### config.mk
export PLATFORM = asap7
export DESIGN_NAME = anc_error_tracker
export DESIGN_NICKNAME = d
export VERILOG_FILES = /design/src/rtl/anc_error_tracker.sv
export SDC_FILE = /design/constraint.sdc
export NUM_CORES = 1
export LEC_CHECK = 0
export BUFFER_PORTS_ARGS = -buffer_cell BUFx3_ASAP7_75t_R
export CAP_MARGIN = 30
export CELL_PAD_IN_SITES_DETAIL_PLACEMENT = 0
export CELL_PAD_IN_SITES_GLOBAL_PLACEMENT = 1
export CORE_ASPECT_RATIO = 1.25
export CORE_MARGIN = 3
export CORE_UTILIZATION = 48
export CORNER = WC
export CTS_CLUSTER_SIZE = 14
export DETAILED_ROUTE_END_ITERATION = 7
export PLACE_DENSITY_LB_ADDON = 0.25
export SLEW_MARGIN = 20
export SYNTH_ARGS = -nofsm -noshare
export SYNTH_HDL_FRONTEND = slang
export SYNTH_SLANG_ARGS = --single-unit
### constraint.sdc
# times in ps, capacitances in fF
create_clock -name clk_in -period 880 [get_ports clk_in]
set_input_delay 44 -clock clk_in [delete_from_list [all_inputs] [get_ports clk_in]]
set_output_delay 44 -clock clk_in [all_outputs]
set_load 0.5 [all_outputs]
### src/rtl/anc_error_tracker.sv
// anc_error_tracker: window lock tracker with hysteresis and a gain-shifted, saturated anti-noise error output
module anc_error_tracker #(
  parameter int DATA_WIDTH   = 16,
  parameter int THRESH_WIDTH = 8,
  parameter int LOCK_COUNT   = 256,
  parameter int UNLOCK_COUNT = 16,
  parameter int SHIFT_WIDTH  = 2
) (
  input  logic                          clk_in,
  input  logic                          rst_n_in,
  input  logic                          nc_on,
  input  logic                          error_ready,
  input  logic signed [DATA_WIDTH-1:0]  feedback_in,
  input  logic signed [THRESH_WIDTH-1:0] error_high_in,
  input  logic signed [THRESH_WIDTH-1:0] error_low_in,
  input  logic [SHIFT_WIDTH-1:0]        gain_shift_in,
  input  logic                          relock_in,
  output logic signed [DATA_WIDTH-1:0]  error_out,
  output logic                          error_locked_out,
  output logic                          done_out,
  output logic [1:0]                    state_out
);
  localparam int HW = $clog2(LOCK_COUNT + 1);
  localparam int MW = $clog2(UNLOCK_COUNT + 1);
  localparam logic signed [DATA_WIDTH-1:0] MIN_V = {1'b1, {(DATA_WIDTH-1){1'b0}}};
  localparam logic signed [DATA_WIDTH-1:0] MAX_V = {1'b0, {(DATA_WIDTH-1){1'b1}}};
  typedef enum logic [1:0] {ACQUIRE = 2'd0, LOCKED = 2'd1, LOSING = 2'd2} state_t;
  state_t state;
  logic [HW-1:0] hit;
  logic [MW-1:0] miss;
  logic signed [DATA_WIDTH-1:0] hi_s, lo_s, neg, err;
  logic in_win;
  assign hi_s = DATA_WIDTH'(error_high_in);
  assign lo_s = DATA_WIDTH'(error_low_in);
  assign in_win = (lo_s < feedback_in) && (feedback_in < hi_s);
  assign neg = (feedback_in == MIN_V) ? MAX_V : -feedback_in;
  assign err = neg >>> gain_shift_in;
  assign state_out = state;
  assign error_locked_out = (state != ACQUIRE);
  // Tracking FSM plus the registered error/done stage; relock outranks the sample update
  always_ff @(posedge clk_in or negedge rst_n_in) begin
    if (!rst_n_in) begin
      state     <= ACQUIRE;
      hit       <= '0;
      miss      <= '0;
      error_out <= '0;
      done_out  <= 1'b0;
    end else begin
      done_out <= error_ready;
      if (error_ready)
        error_out <= ((state == ACQUIRE || relock_in) && nc_on) ? err : '0;
      if (relock_in) begin
        state <= ACQUIRE;
        hit   <= '0;
        miss  <= '0;
      end else if (error_ready) begin
        case (state)
          ACQUIRE: begin
            if (!in_win) hit <= '0;
            else if (hit == HW'(LOCK_COUNT - 1)) begin
              state <= LOCKED;
              hit   <= '0;
            end else hit <= hit + HW'(1);
          end
          LOCKED: begin
            if (!in_win) begin
              if (UNLOCK_COUNT == 1) begin
                state <= ACQUIRE;
                hit   <= '0;
                miss  <= '0;
              end else begin
                state <= LOSING;
                miss  <= MW'(1);
              end
            end
          end
          LOSING: begin
            if (in_win) begin
              state <= LOCKED;
              miss  <= '0;
            end else if (miss == MW'(UNLOCK_COUNT - 1)) begin
              state <= ACQUIRE;
              hit   <= '0;
              miss  <= '0;
            end else miss <= miss + MW'(1);
          end
          default: begin
            state <= ACQUIRE;
            hit   <= '0;
            miss  <= '0;
          end
        endcase
      end
    end
  end
endmodule
==> summary.txt, run 1 <==
Outcome
  • Status: complete, no violations

Layout
  • Commonest non-fill, non-tap cell in the layout: BUFx3
  • Register area: 12.51 sq um
  • Final instance area: 51.77 sq um
  • Final nets: 482
  • ANT cells: 0
  • Most frequent cells in the layout: BUFx3 (58), INVx1 (49), DFFASRHQNx1 (33), TIEHIx1 (33), OA21x2 (29)
  • Layout area overhead: 19.84%
  • Share of layout cells above drive strength 1: 0.3514
  • Fillcell total: 541
  • Final Non-Filler Cells: 520
  • Multi-input logic area: 27.05 sq um

Die
  • FP Rows: 38
  • DIE AREA: 240.5 sq um
  • Chip width: 14.49 um
  • IO Count: 59
  • Die height: 16.61 um
  • Core area: 86.43 sq um
  • Starting Density: 0.4998

STA
  • Post-layout min period: 518.4 ps
  • Worst Skew: 7.287 ps
  • Slew Viols, Final: 0
  • Slew HR: 0.2775
  • Final Setup Violations: 0
  • Least-Margin Pin Slew: 231.2 ps
  • Final worst path period share: 0.5891
  • Setup_tns: 0 ps
  • Final Hold Vio Count: 0
  • RSZ-0062 raised after global routing: no
  • Max Clk Rate: 1929 MHz

Logic synthesis
  • Yosys Warn Count: 1
  • Post-synthesis instance total: 357
  • FF+latch count, synth: 33
  • Synth top area share: 0.2896
  • Post-synth top area cell: DFFASRHQNx1
  • Syn Area/Cell: 0.1210 sq um
  • Post-synthesis cell area: 43.20 sq um
  • Synth unique cells: 34
  • Sequential area share after synthesis: 0.2896
  • Post-synth top flop: DFFASRHQNx1
  • Ranking of synthesized cells by area: DFFASRHQNx1 (29%), OA21x2 (6.9%), OAI22x1 (5.7%)
  • Async SR Flop Fraction: 1.000

Setup path
  • Startpoint types: register
  • Critical Path AT: 561 ps
  • Worst-path maximum fanout: 8
  • Crit Path Category: reg -> reg
  • Setup crit end kind: register
  • Critical Path RT: 923 ps

Global routing
  • Largest net degree at the start of global routing: 26
  • Total grt overflow: 0
  • GRT Total Usage: 0.04898
  • Number of global-route vias before repair: 3275
  • First-pass GRT wire length: 1.564 mm

CTS
  • CTS buffer count: 5
  • Hold_buf cts: 6
  • Clk buf depth: 2
  • CTS tree: done
  • Htree depth: 2
  • CTS root buffer: BUFx2
  • # clock sinks: 33
  • PostCTS Resize Cnt: 0
  • Clock Latency Late Sink: 77 ps
  • Post-CTS Setup Bufs: 0
  • CTS clk-pin slew, worst paths: 46 ps

Drt
  • Routed WL: 992 um
  • Final ANT Viol Nets: 0
  • First-iteration detailed-routing DRC count: 93
  • Via count: 3506
  • Avg Vias per Cell: 6.742
  • DRT Pass-1 Iters: 4
  • DRC viols: 0
  • Drt wl/cell: 1.908 um

Power
  • Leakage: 0.5558 uW
  • Combinational Power Share: 0.351
  • Pint: 50.28 uW
  • Reg power frac: 0.335
  • Worst VDD drop: 0.5148 mV
  • PwrDens: 1468 mW/mm^2
  • Psw: 25.18 uW
  • Clock share of power: 0.314
  • Switch share: 0.3313

Placement
  • Port bufs: 58
  • Cell Count Post-Placement: 506
  • Placed Area: 50.49 sq um
  • Final HPWL DP: 831 um
  • GPL Wtd Cong: 0.5623

Hold path
  • Worst Hold Class: in -> reg

Flow run
  • Max-cap violations: 0
## final cells by class
| cell class | count | area share |
|---|---|---|
| multi-input combinational | 256 | 0.5224 |
| tie | 33 | 0.02788 |
| timing repair buffer | 64 | 0.1064 |
| sequential | 33 | 0.2416 |
| clock buffer | 8 | 0.01633 |
| inverter | 50 | 0.04252 |
| tap | 76 | 0.04280 |
## registers in the layout, indices dropped and copies added (netlist names)
signal     flops
hit            9
state_out      2
done_out       1
miss           5
error_out     16
## Yosys cell counts, drive strengths merged, types with 3 or more instances
cell and count:
OA22 5, OAI21 8, OA211 10, OR3 20
AO21 27, NOR2 24, NAND2 22, INV 50
OA21 29, AO221 6, BUF 17, AND4 6
OA31 3, XNOR2 3, AND2 17, OAI22 17
AOI21 7, OR5 3, AOI22 3, OR4 11
AND3 15, OR2 10, DFFASRHQN 33
## critical path, cell delays in order, from the launching register on
cell,delay [ps]
DFFASRHQNx1,135
INVx1,57
AND2x2,52
OA21x2,30
OR3x1,55
OR5x1,118
OAI22x1,36
## per-layer routing
layer | global-route usage | routed length [um] | share of wire | up-vias
M7 | 0 | 0 | 0 | -
M3 | 0.09910 | 492 | 0.50 | 177
M4 | 0.02316 | 100 | 0.10 | 60
M1 | - | - | - | 1409
M2 | 0.09036 | 326 | 0.33 | 1854
M5 | 0.02641 | 73 | 0.074 | 6
M6 | 0 | 0 | 0 | 0
## power by group through the flow
stage / clock (uW) / sequential [uW] / combinational [uW]
5_1_grt: 25.4 / 25.5 / 28.3
6_report: 23.9 / 25.4 / 26.7
3_5_place_dp: 0 / 26.2 / 26.6
4_1_cts: 24.3 / 25.4 / 27.0
2_1_floorplan: 0 / 25.9 / 17.5
3_3_place_gp: 0 / 26.2 / 26.4
## stage by stage
stage	util	hold slack (ps)	power [uW]	setup slack (ps)
final	0.5990	10.96	76.02	361.6
after global routing	0.5990	7.041	79.21	346.2
after CTS	0.5990	8.780	76.74	362.2
after detailed placement	0.5842	67.31	52.75	286.6
after global placement	0.5842	66.78	52.58	291.3
after floorplan	-	15.75	43.48	339.8
## path summary, 6_finish.rpt
| path | to | slack (ps) | startpoint | cells past startpoint |
|---|---|---|---|---|
| max | hit[1]$_DFFE_PN0P_ | 362 | state_out[1]$_DFFE_PN0P_ | 6 |
| min | error_out[12]$_DFFE_PN0P_ | 11 | gain_shift_in[1] | 3 |
| max reg2reg | hit[1]$_DFFE_PN0P_ | 362 | state_out[1]$_DFFE_PN0P_ | 6 |
| min reg2reg | error_out[7]$_DFFE_PN0P_ | 80 | error_out[7]$_DFFE_PN0P_ | 1 |
| max in group asynchronous | error_out[2]$_DFFE_PN0P_ | 760 | rst_n_in | 4 |
| min in group asynchronous | miss[1]$_DFFE_PN0P_ | 14 | rst_n_in | 3 |
## cell families after synthesis
logic type	share of synthesized area
DFF	0.2896
and+or+nand+nor	0.2757
xor gates and xnor gates	0.01485
AOI/OAI and AO/OA	0.3355
buffers and inverters	0.08336
other	0.001012
No activity file was read; power rests on OpenSTA's default activity.
==> inputs of run 2 (changes only) <==
--- a/config.mk
+++ b/config.mk
@@ -5,13 +5,14 @@
 export SDC_FILE = /design/constraint.sdc
 export NUM_CORES = 1
 export LEC_CHECK = 0
+export ABC_AREA = 1
 export BUFFER_PORTS_ARGS = -buffer_cell BUFx3_ASAP7_75t_R
 export CAP_MARGIN = 30
 export CELL_PAD_IN_SITES_DETAIL_PLACEMENT = 0
 export CELL_PAD_IN_SITES_GLOBAL_PLACEMENT = 1
 export CORE_ASPECT_RATIO = 1.25
 export CORE_MARGIN = 3
-export CORE_UTILIZATION = 48
+export CORE_UTILIZATION = 47
 export CORNER = WC
 export CTS_CLUSTER_SIZE = 14
 export DETAILED_ROUTE_END_ITERATION = 7
==> constraint.sdc (replaced) <==
# times in ps, capacitances in fF
create_clock -name clk_in -period 530 [get_ports clk_in]
set_input_delay 26.5 -clock clk_in [delete_from_list [all_inputs] [get_ports clk_in]]
set_output_delay 26.5 -clock clk_in [all_outputs]
set_load 0.5 [all_outputs]
==> run 2 against run 1 <==
Effect of this change:
- sequential power rose by 110%
- final area up 34%
- clock power increased by 62%
==> summary.txt, run 2 <==
Outcome
  • Status: complete, no violations

Drt
  • Routed WL: 1.178 mm
  • Drt wl/cell: 1.712 um
  • Final ANT Viol Nets: 0
  • DRT Pass-1 Iters: 4
  • Via count: 4100
  • DRC viols: 0
  • First-iteration detailed-routing DRC count: 69
  • Avg Vias per Cell: 5.959

Setup path
  • Critical path, cell by cell: NOR2x1, NAND2x1, NOR2x1, AO21x1, INVx1, OR3x1, AOI21x1, OAI21x1, NAND2x1
  • Slowest stage delay, CP: 117 ps
  • Top Family by Delay on Critical Path: simple AND/OR/NAND/NOR gates
  • Critical Path RT: 585 ps
  • Reg2reg end: hit[4]$_DFFE_PN0P_
  • Crit Path Category: reg -> reg
  • Crit path depth: 9
  • Reg2reg setup slack: 41 ps
  • Worst r2r path cells: 9
  • Worst-path maximum fanout: 8
  • Crit path to: hit[4]$_DFFE_PN0P_
  • Startpoint types: register
  • Critical Path AT: 544 ps
  • Crit. Startpoint: miss[0]$_DFFE_PN0P_
  • Buf/Inv on CP: 1
  • Crit-path slowest cell: DFFASRHQNx1
  • Setup crit end kind: register
  • Worst r2r src: miss[0]$_DFFE_PN0P_

STA
  • Setup_tns: 0 ps
  • RSZ-0062 raised after global routing: no
  • Final Setup Violations: 0
  • Final worst path period share: 0.9223
  • Worst Skew: 6.380 ps
  • Post-route setup slack: 41.19 ps
  • Hold WS: 2.298 ps
  • Slew Viols, Final: 0
  • Least-Margin Pin Slew: 222.9 ps
  • Max Clk Rate: 2046 MHz
  • Slew HR: 0.3034
  • Post-layout min period: 488.8 ps
  • Final Hold Vio Count: 0

Layout
  • Commonest non-fill, non-tap cell in the layout: INVx1
  • Share of layout cells above drive strength 1: 0.2668
  • Final nets: 634
  • Largest registers: error_out: 16 flops, hit: 9 flops, miss: 5 flops
  • Layout area overhead: 14.59%
  • Max reg flops: 16
  • Post-layout util: 0.5543
  • Most flop-heavy register: error_out
  • Most frequent cells in the layout: INVx1 (77), OAI21x1 (68), NAND2x1 (66), BUFx3 (62), NOR2x1 (55)
  • Final Non-Filler Cells: 688
  • ANT cells: 0

Die
  • Starting Density: 0.4837
  • IO Count: 59
  • DIE AREA: 302.2 sq um
  • FP Rows: 46
  • Core area: 125.4 sq um
  • Chip width: 16.16 um
  • Die height: 18.70 um

Placement
  • Pre-CTS WS: 39.42 ps
  • Port bufs: 58
  • GPL Wtd Cong: 0.5582
  • Final HPWL DP: 1.032 mm
  • Cell Count Post-Placement: 670

Logic synthesis
  • Post-synth top flop: DFFASRHQNx1
  • Async SR Flop Fraction: 1.000
  • Commonest cells in the synthesized netlist: INVx1 (77), OAI21x1 (68), NAND2x1 (66)
  • Post-synth top area cell: DFFASRHQNx1
  • FF+latch count, synth: 33
  • Sequential area share after synthesis: 0.2062
  • Ranking of synthesized cells by area: DFFASRHQNx1 (21%), OAI21x1 (13%), NAND2x1 (9.5%)
  • Synth top area share: 0.2062
  • Post-synthesis instance total: 503
  • Syn Area/Cell: 0.1206 sq um
  • Post-synthesis cell area: 60.67 sq um
  • Yosys Warn Count: 1
  • Synth unique cells: 41
  • Top-count cell post-synth: INVx1

Hold path
  • Hold Startpoint: feedback_in[15]
  • Hold Path Depth: 3
  • Worst Hold Class: in -> reg

CTS
  • Clock Latency Late Sink: 83 ps
  • CTS clk-pin slew, worst paths: 37 ps
  • PostCTS Resize Cnt: 0
  • CTS root buffer: BUFx4
  • Post-CTS Setup Bufs: 0
  • Hold_buf cts: 7
  • # clock sinks: 33
  • CTS buffer count: 5
  • Htree depth: 2
  • Clk buf depth: 2
  • CTS tree: done

Power
  • Combinational Power Share: 0.578
  • Switch share: 0.4753
  • Reg power frac: 0.245
  • PwrDens: 3135 mW/mm^2
  • Clock share of power: 0.177
  • Pint: 113.7 uW
  • Psw: 103.6 uW
  • Worst VDD drop: 1.130 mV
  • Leakage: 0.6639 uW

Flow run
  • Max-cap violations: 0

Global routing
  • First-pass GRT wire length: 1.927 mm
  • GRT Total Usage: 0.04823
  • Number of global-route vias before repair: 3998
  • M3 GRT Util: 0.09249
  • M4 Track Usage GR: 0.01901
  • Total grt overflow: 0
  • M2 Usage GRT: 0.1002
  • Largest net degree at the start of global routing: 34
  • Most used routing layer: M2
[run 2: worst reg2reg max path, stage by stage, from the launching register on]
cell and delay [ps]:
DFFASRHQNx1 117, NOR2x1 43, NAND2x1 33, NOR2x1 27
AO21x1 40, INVx1 16, OR3x1 50, AOI21x1 74
OAI21x1 35, NAND2x1 26
[run 2: power groups by stage]
stage | combinational (uW) | sequential (uW) | clock (uW)
finish | 126 | 53.4 | 38.6
global route | 134 | 53.7 | 41.5
CTS | 127 | 53.4 | 39.8
detailed placement | 126 | 54.6 | 0
global placement | 125 | 54.4 | 0
floorplan | 98.5 | 54.6 | 0
[run 2: per-layer routing]
layer | wire length (um) | up-vias
M3 | 539 | 133
M4 | 106 | 40
M5 | 85 | 0
M6 | 0 | 0
M2 | 447 | 2193
M7 | 0 | -
M1 | - | 1734
[run 2: layout make-up]
| type | instances | area (sq um) |
|---|---|---|
| well taps | 92 | 2.683 |
| multi-input cells | 363 | 41.64 |
| fillers | 740 | 55.90 |
| inverters | 84 | 3.893 |
| tie cells | 33 | 1.443 |
| flip-flops and latches | 33 | 12.51 |
| repair buffers | 75 | 6.576 |
| clock inverters | 3 | 0.2624 |
| clock buffers | 5 | 0.5103 |
[run 2: cells by family after synthesis]
family	Yosys count	synth area share
flip-flops	33	0.2062
buffers and inverters	106	0.1067
AO/OA/AOI/OAI	134	0.2550
AND/OR/NAND/NOR	197	0.3458
other	1	0.0007210
XOR/XNOR	32	0.08556
[run 2: how the worst min path moves through the flow]
stage	to
2_1_floorplan	done_out$_DFF_PN0_
3_3_place_gp	done_out$_DFF_PN0_
3_5_place_dp	done_out$_DFF_PN0_
4_1_cts	error_out[15]$_DFFE_PN0P_
5_1_grt	error_out[15]$_DFFE_PN0P_
6_report	error_out[15]$_DFFE_PN0P_
[run 2: stage by stage]
step                      total power, uW  area, sq um
after global routing                229.0        69.52
after CTS                           220.4        69.09
final                               218.0        69.52
after floorplan                     153.1        62.07
after global placement              179.9        67.81
after detailed placement            180.8        67.81
==> inputs of run 3 (changes only) <==
--- a/config.mk
+++ b/config.mk
@@ -5,14 +5,13 @@
 export SDC_FILE = /design/constraint.sdc
 export NUM_CORES = 1
 export LEC_CHECK = 0
-export ABC_AREA = 1
 export BUFFER_PORTS_ARGS = -buffer_cell BUFx3_ASAP7_75t_R
 export CAP_MARGIN = 30
 export CELL_PAD_IN_SITES_DETAIL_PLACEMENT = 0
 export CELL_PAD_IN_SITES_GLOBAL_PLACEMENT = 1
 export CORE_ASPECT_RATIO = 1.25
 export CORE_MARGIN = 3
-export CORE_UTILIZATION = 47
+export CORE_UTILIZATION = 44
 export CORNER = WC
 export CTS_CLUSTER_SIZE = 14
 export DETAILED_ROUTE_END_ITERATION = 7
==> run 3 against run 2 <==
Effect of this change:
- critical path depth down 3
- hold slack better by 4.7 ps
- final area down 23%
- first-iteration DRC count up 32%
- sequential power down 21%
- power down 43%
- flip-flop and latch count unchanged
- critical endpoint is now hit[5]$_DFFE_PN0P_
==> summary.txt, run 3 (synthesis results as in run 1) <==
Setup path
  • Worst-path maximum fanout: 6
  • Critical Path AT: 524 ps
  • Startpoint types: register
  • Setup crit end kind: register
  • Critical Path RT: 572 ps
  • Crit Path Category: reg -> reg

Die
  • FP Rows: 40
  • DIE AREA: 253.8 sq um
  • IO Count: 59
  • Chip width: 14.86 um
  • Die height: 17.08 um
  • Core area: 95.06 sq um
  • Starting Density: 0.4545

STA
  • Final Setup Violations: 0
  • Slew HR: 0.2745
  • Worst Skew: 5.350 ps
  • Setup_tns: 0 ps
  • Least-Margin Pin Slew: 232.1 ps
  • Final worst path period share: 0.9086
  • RSZ-0062 raised after global routing: no
  • Slew Viols, Final: 0
  • Hold WS: 7.008 ps
  • Post-layout min period: 481.5 ps
  • Max Clk Rate: 2077 MHz
  • Final Hold Vio Count: 0

CTS
  • CTS tree: done
  • # clock sinks: 33
  • Post-CTS Setup Bufs: 0
  • CTS root buffer: BUFx4
  • CTS buffer count: 5
  • Clk buf depth: 2
  • CTS clk-pin slew, worst paths: 29 ps
  • Clock Latency Late Sink: 79 ps
  • Htree depth: 2

Hold path
  • Worst Hold Class: in -> reg

Global routing
  • First-pass GRT wire length: 1.646 mm
  • Number of global-route vias before repair: 3418
  • Total grt overflow: 0
  • GRT Total Usage: 0.04909
  • Largest net degree at the start of global routing: 34

Layout
  • Final nets: 507
  • Layout area overhead: 24.13%
  • Fillcell total: 553
  • Post-layout util: 0.5641
  • Share of layout cells above drive strength 1: 0.3846
  • Commonest non-fill, non-tap cell in the layout: BUFx3
  • Max reg flops: 16
  • Most flop-heavy register: error_out
  • ANT cells: 0
  • Most frequent cells in the layout: BUFx3 (58), INVx1 (49), DFFASRHQNx1 (33), TIEHIx1 (33), BUFx2 (32)
  • Largest registers: error_out: 16 flops, hit: 9 flops, miss: 5 flops

Drt
  • First-iteration detailed-routing DRC count: 91
  • Routed WL: 1.036 mm
  • Via count: 3657
  • M4 Wirelength: 116 um
  • M2 WL: 347 um
  • Avg Vias per Cell: 6.673
  • DRT Pass-1 Iters: 4
  • DRC viols: 0
  • Final ANT Viol Nets: 0
  • DR WL M3: 511 um
  • Drt wl/cell: 1.891 um

Placement
  • Port bufs: 58
  • GPL Wtd Cong: 0.5471
  • Final HPWL DP: 876.4 um

Flow run
  • Max-cap violations: 0

Power
  • Pint: 82.93 uW
  • PwrDens: 2332 mW/mm^2
  • Combinational Power Share: 0.362
  • Psw: 41.56 uW
  • Clock share of power: 0.299
  • Leakage: 0.5855 uW
  • Switch share: 0.3323
  • Reg power frac: 0.339
  • Worst VDD drop: 0.8313 mV

Outcome
  • Status: complete, no violations
-- run 3: changes by cell type in the layout (fill, tap and decap cells not counted), sizes merged, moves of 20 or more --
cell	change
AOI21	-37
INV	-37
NAND2	-49
NAND3	-26
NOR2	-33
OA21	+24
OAI21	-60
XOR2	-20
-- run 3: final cells by class --
class	instances	area [sq um]	area share
tie	33	1.443	0.02692
inverter	50	2.202	0.04105
timing repair buffer	89	7.334	0.1368
tap	80	2.333	0.04350
multi-input combinational	256	27.05	0.5044
sequential	33	12.51	0.2333
clock buffer	7	0.7582	0.01414
-- run 3: per-stage QoR --
stage	worst slack, ps	total power (uW)	cell area [sq um]	instances
after detailed placement	-3.378	88.61	52.43	535
after CTS	50.81	126.6	53.63	548
final	48.45	125.1	53.63	548
after global placement	1.783	88.24	52.43	535
after global routing	39.40	130.6	53.63	548
after floorplan	7.333	71.88	44.60	389
-- run 3: repair_timing --
item	in CTS	in global routing
endpoints found under the hold margin	39	0
hold buffers	6	0
resized for setup	0	0
-- run 3: worst paths after layout --
| check | from | to | slack (ps) | depth (start not counted) |
|---|---|---|---|---|
| min reg2reg | error_out[7]$_DFFE_PN0P_ | error_out[7]$_DFFE_PN0P_ | 83 | 1 |
| max reg2reg | miss[2]$_DFFE_PN0P_ | hit[5]$_DFFE_PN0P_ | 48 | 6 |
| min | feedback_in[15] | error_out[15]$_DFFE_PN0P_ | 7 | 3 |
| max in group asynchronous | rst_n_in | error_out[12]$_DFFE_PN0P_ | 442 | 3 |
| max | miss[2]$_DFFE_PN0P_ | hit[5]$_DFFE_PN0P_ | 48 | 6 |
| min in group asynchronous | rst_n_in | miss[3]$_DFFE_PN0P_ | 31 | 3 |
-- run 3: power by group through the flow --
stage | registers, uW | logic (uW) | clock network, uW
after floorplan | 43.0 | 28.8 | 0
after global placement | 43.3 | 44.9 | 0
after detailed placement | 43.4 | 45.2 | 0
after CTS | 42.4 | 45.9 | 38.3
after global routing | 42.6 | 48.1 | 39.9
final | 42.4 | 45.3 | 37.4
-- run 3: layer usage --
layer,vias up,part of all wire,GRT usage
M1,1458,-,-
M2,1994,0.33,0.08883
M3,171,0.49,0.1030
M4,34,0.11,0.02505
M5,0,0.060,0.02225
M6,0,0,0
M7,-,0,0
-- run 3: critical path, cell delays in order, from the launching register on --
cell and delay (ps):
DFFASRHQNx1 100, OR3x1 55, OR2x2 39, OA21x2 39, OR3x1 56, OR5x1 118, OAI22x1 38
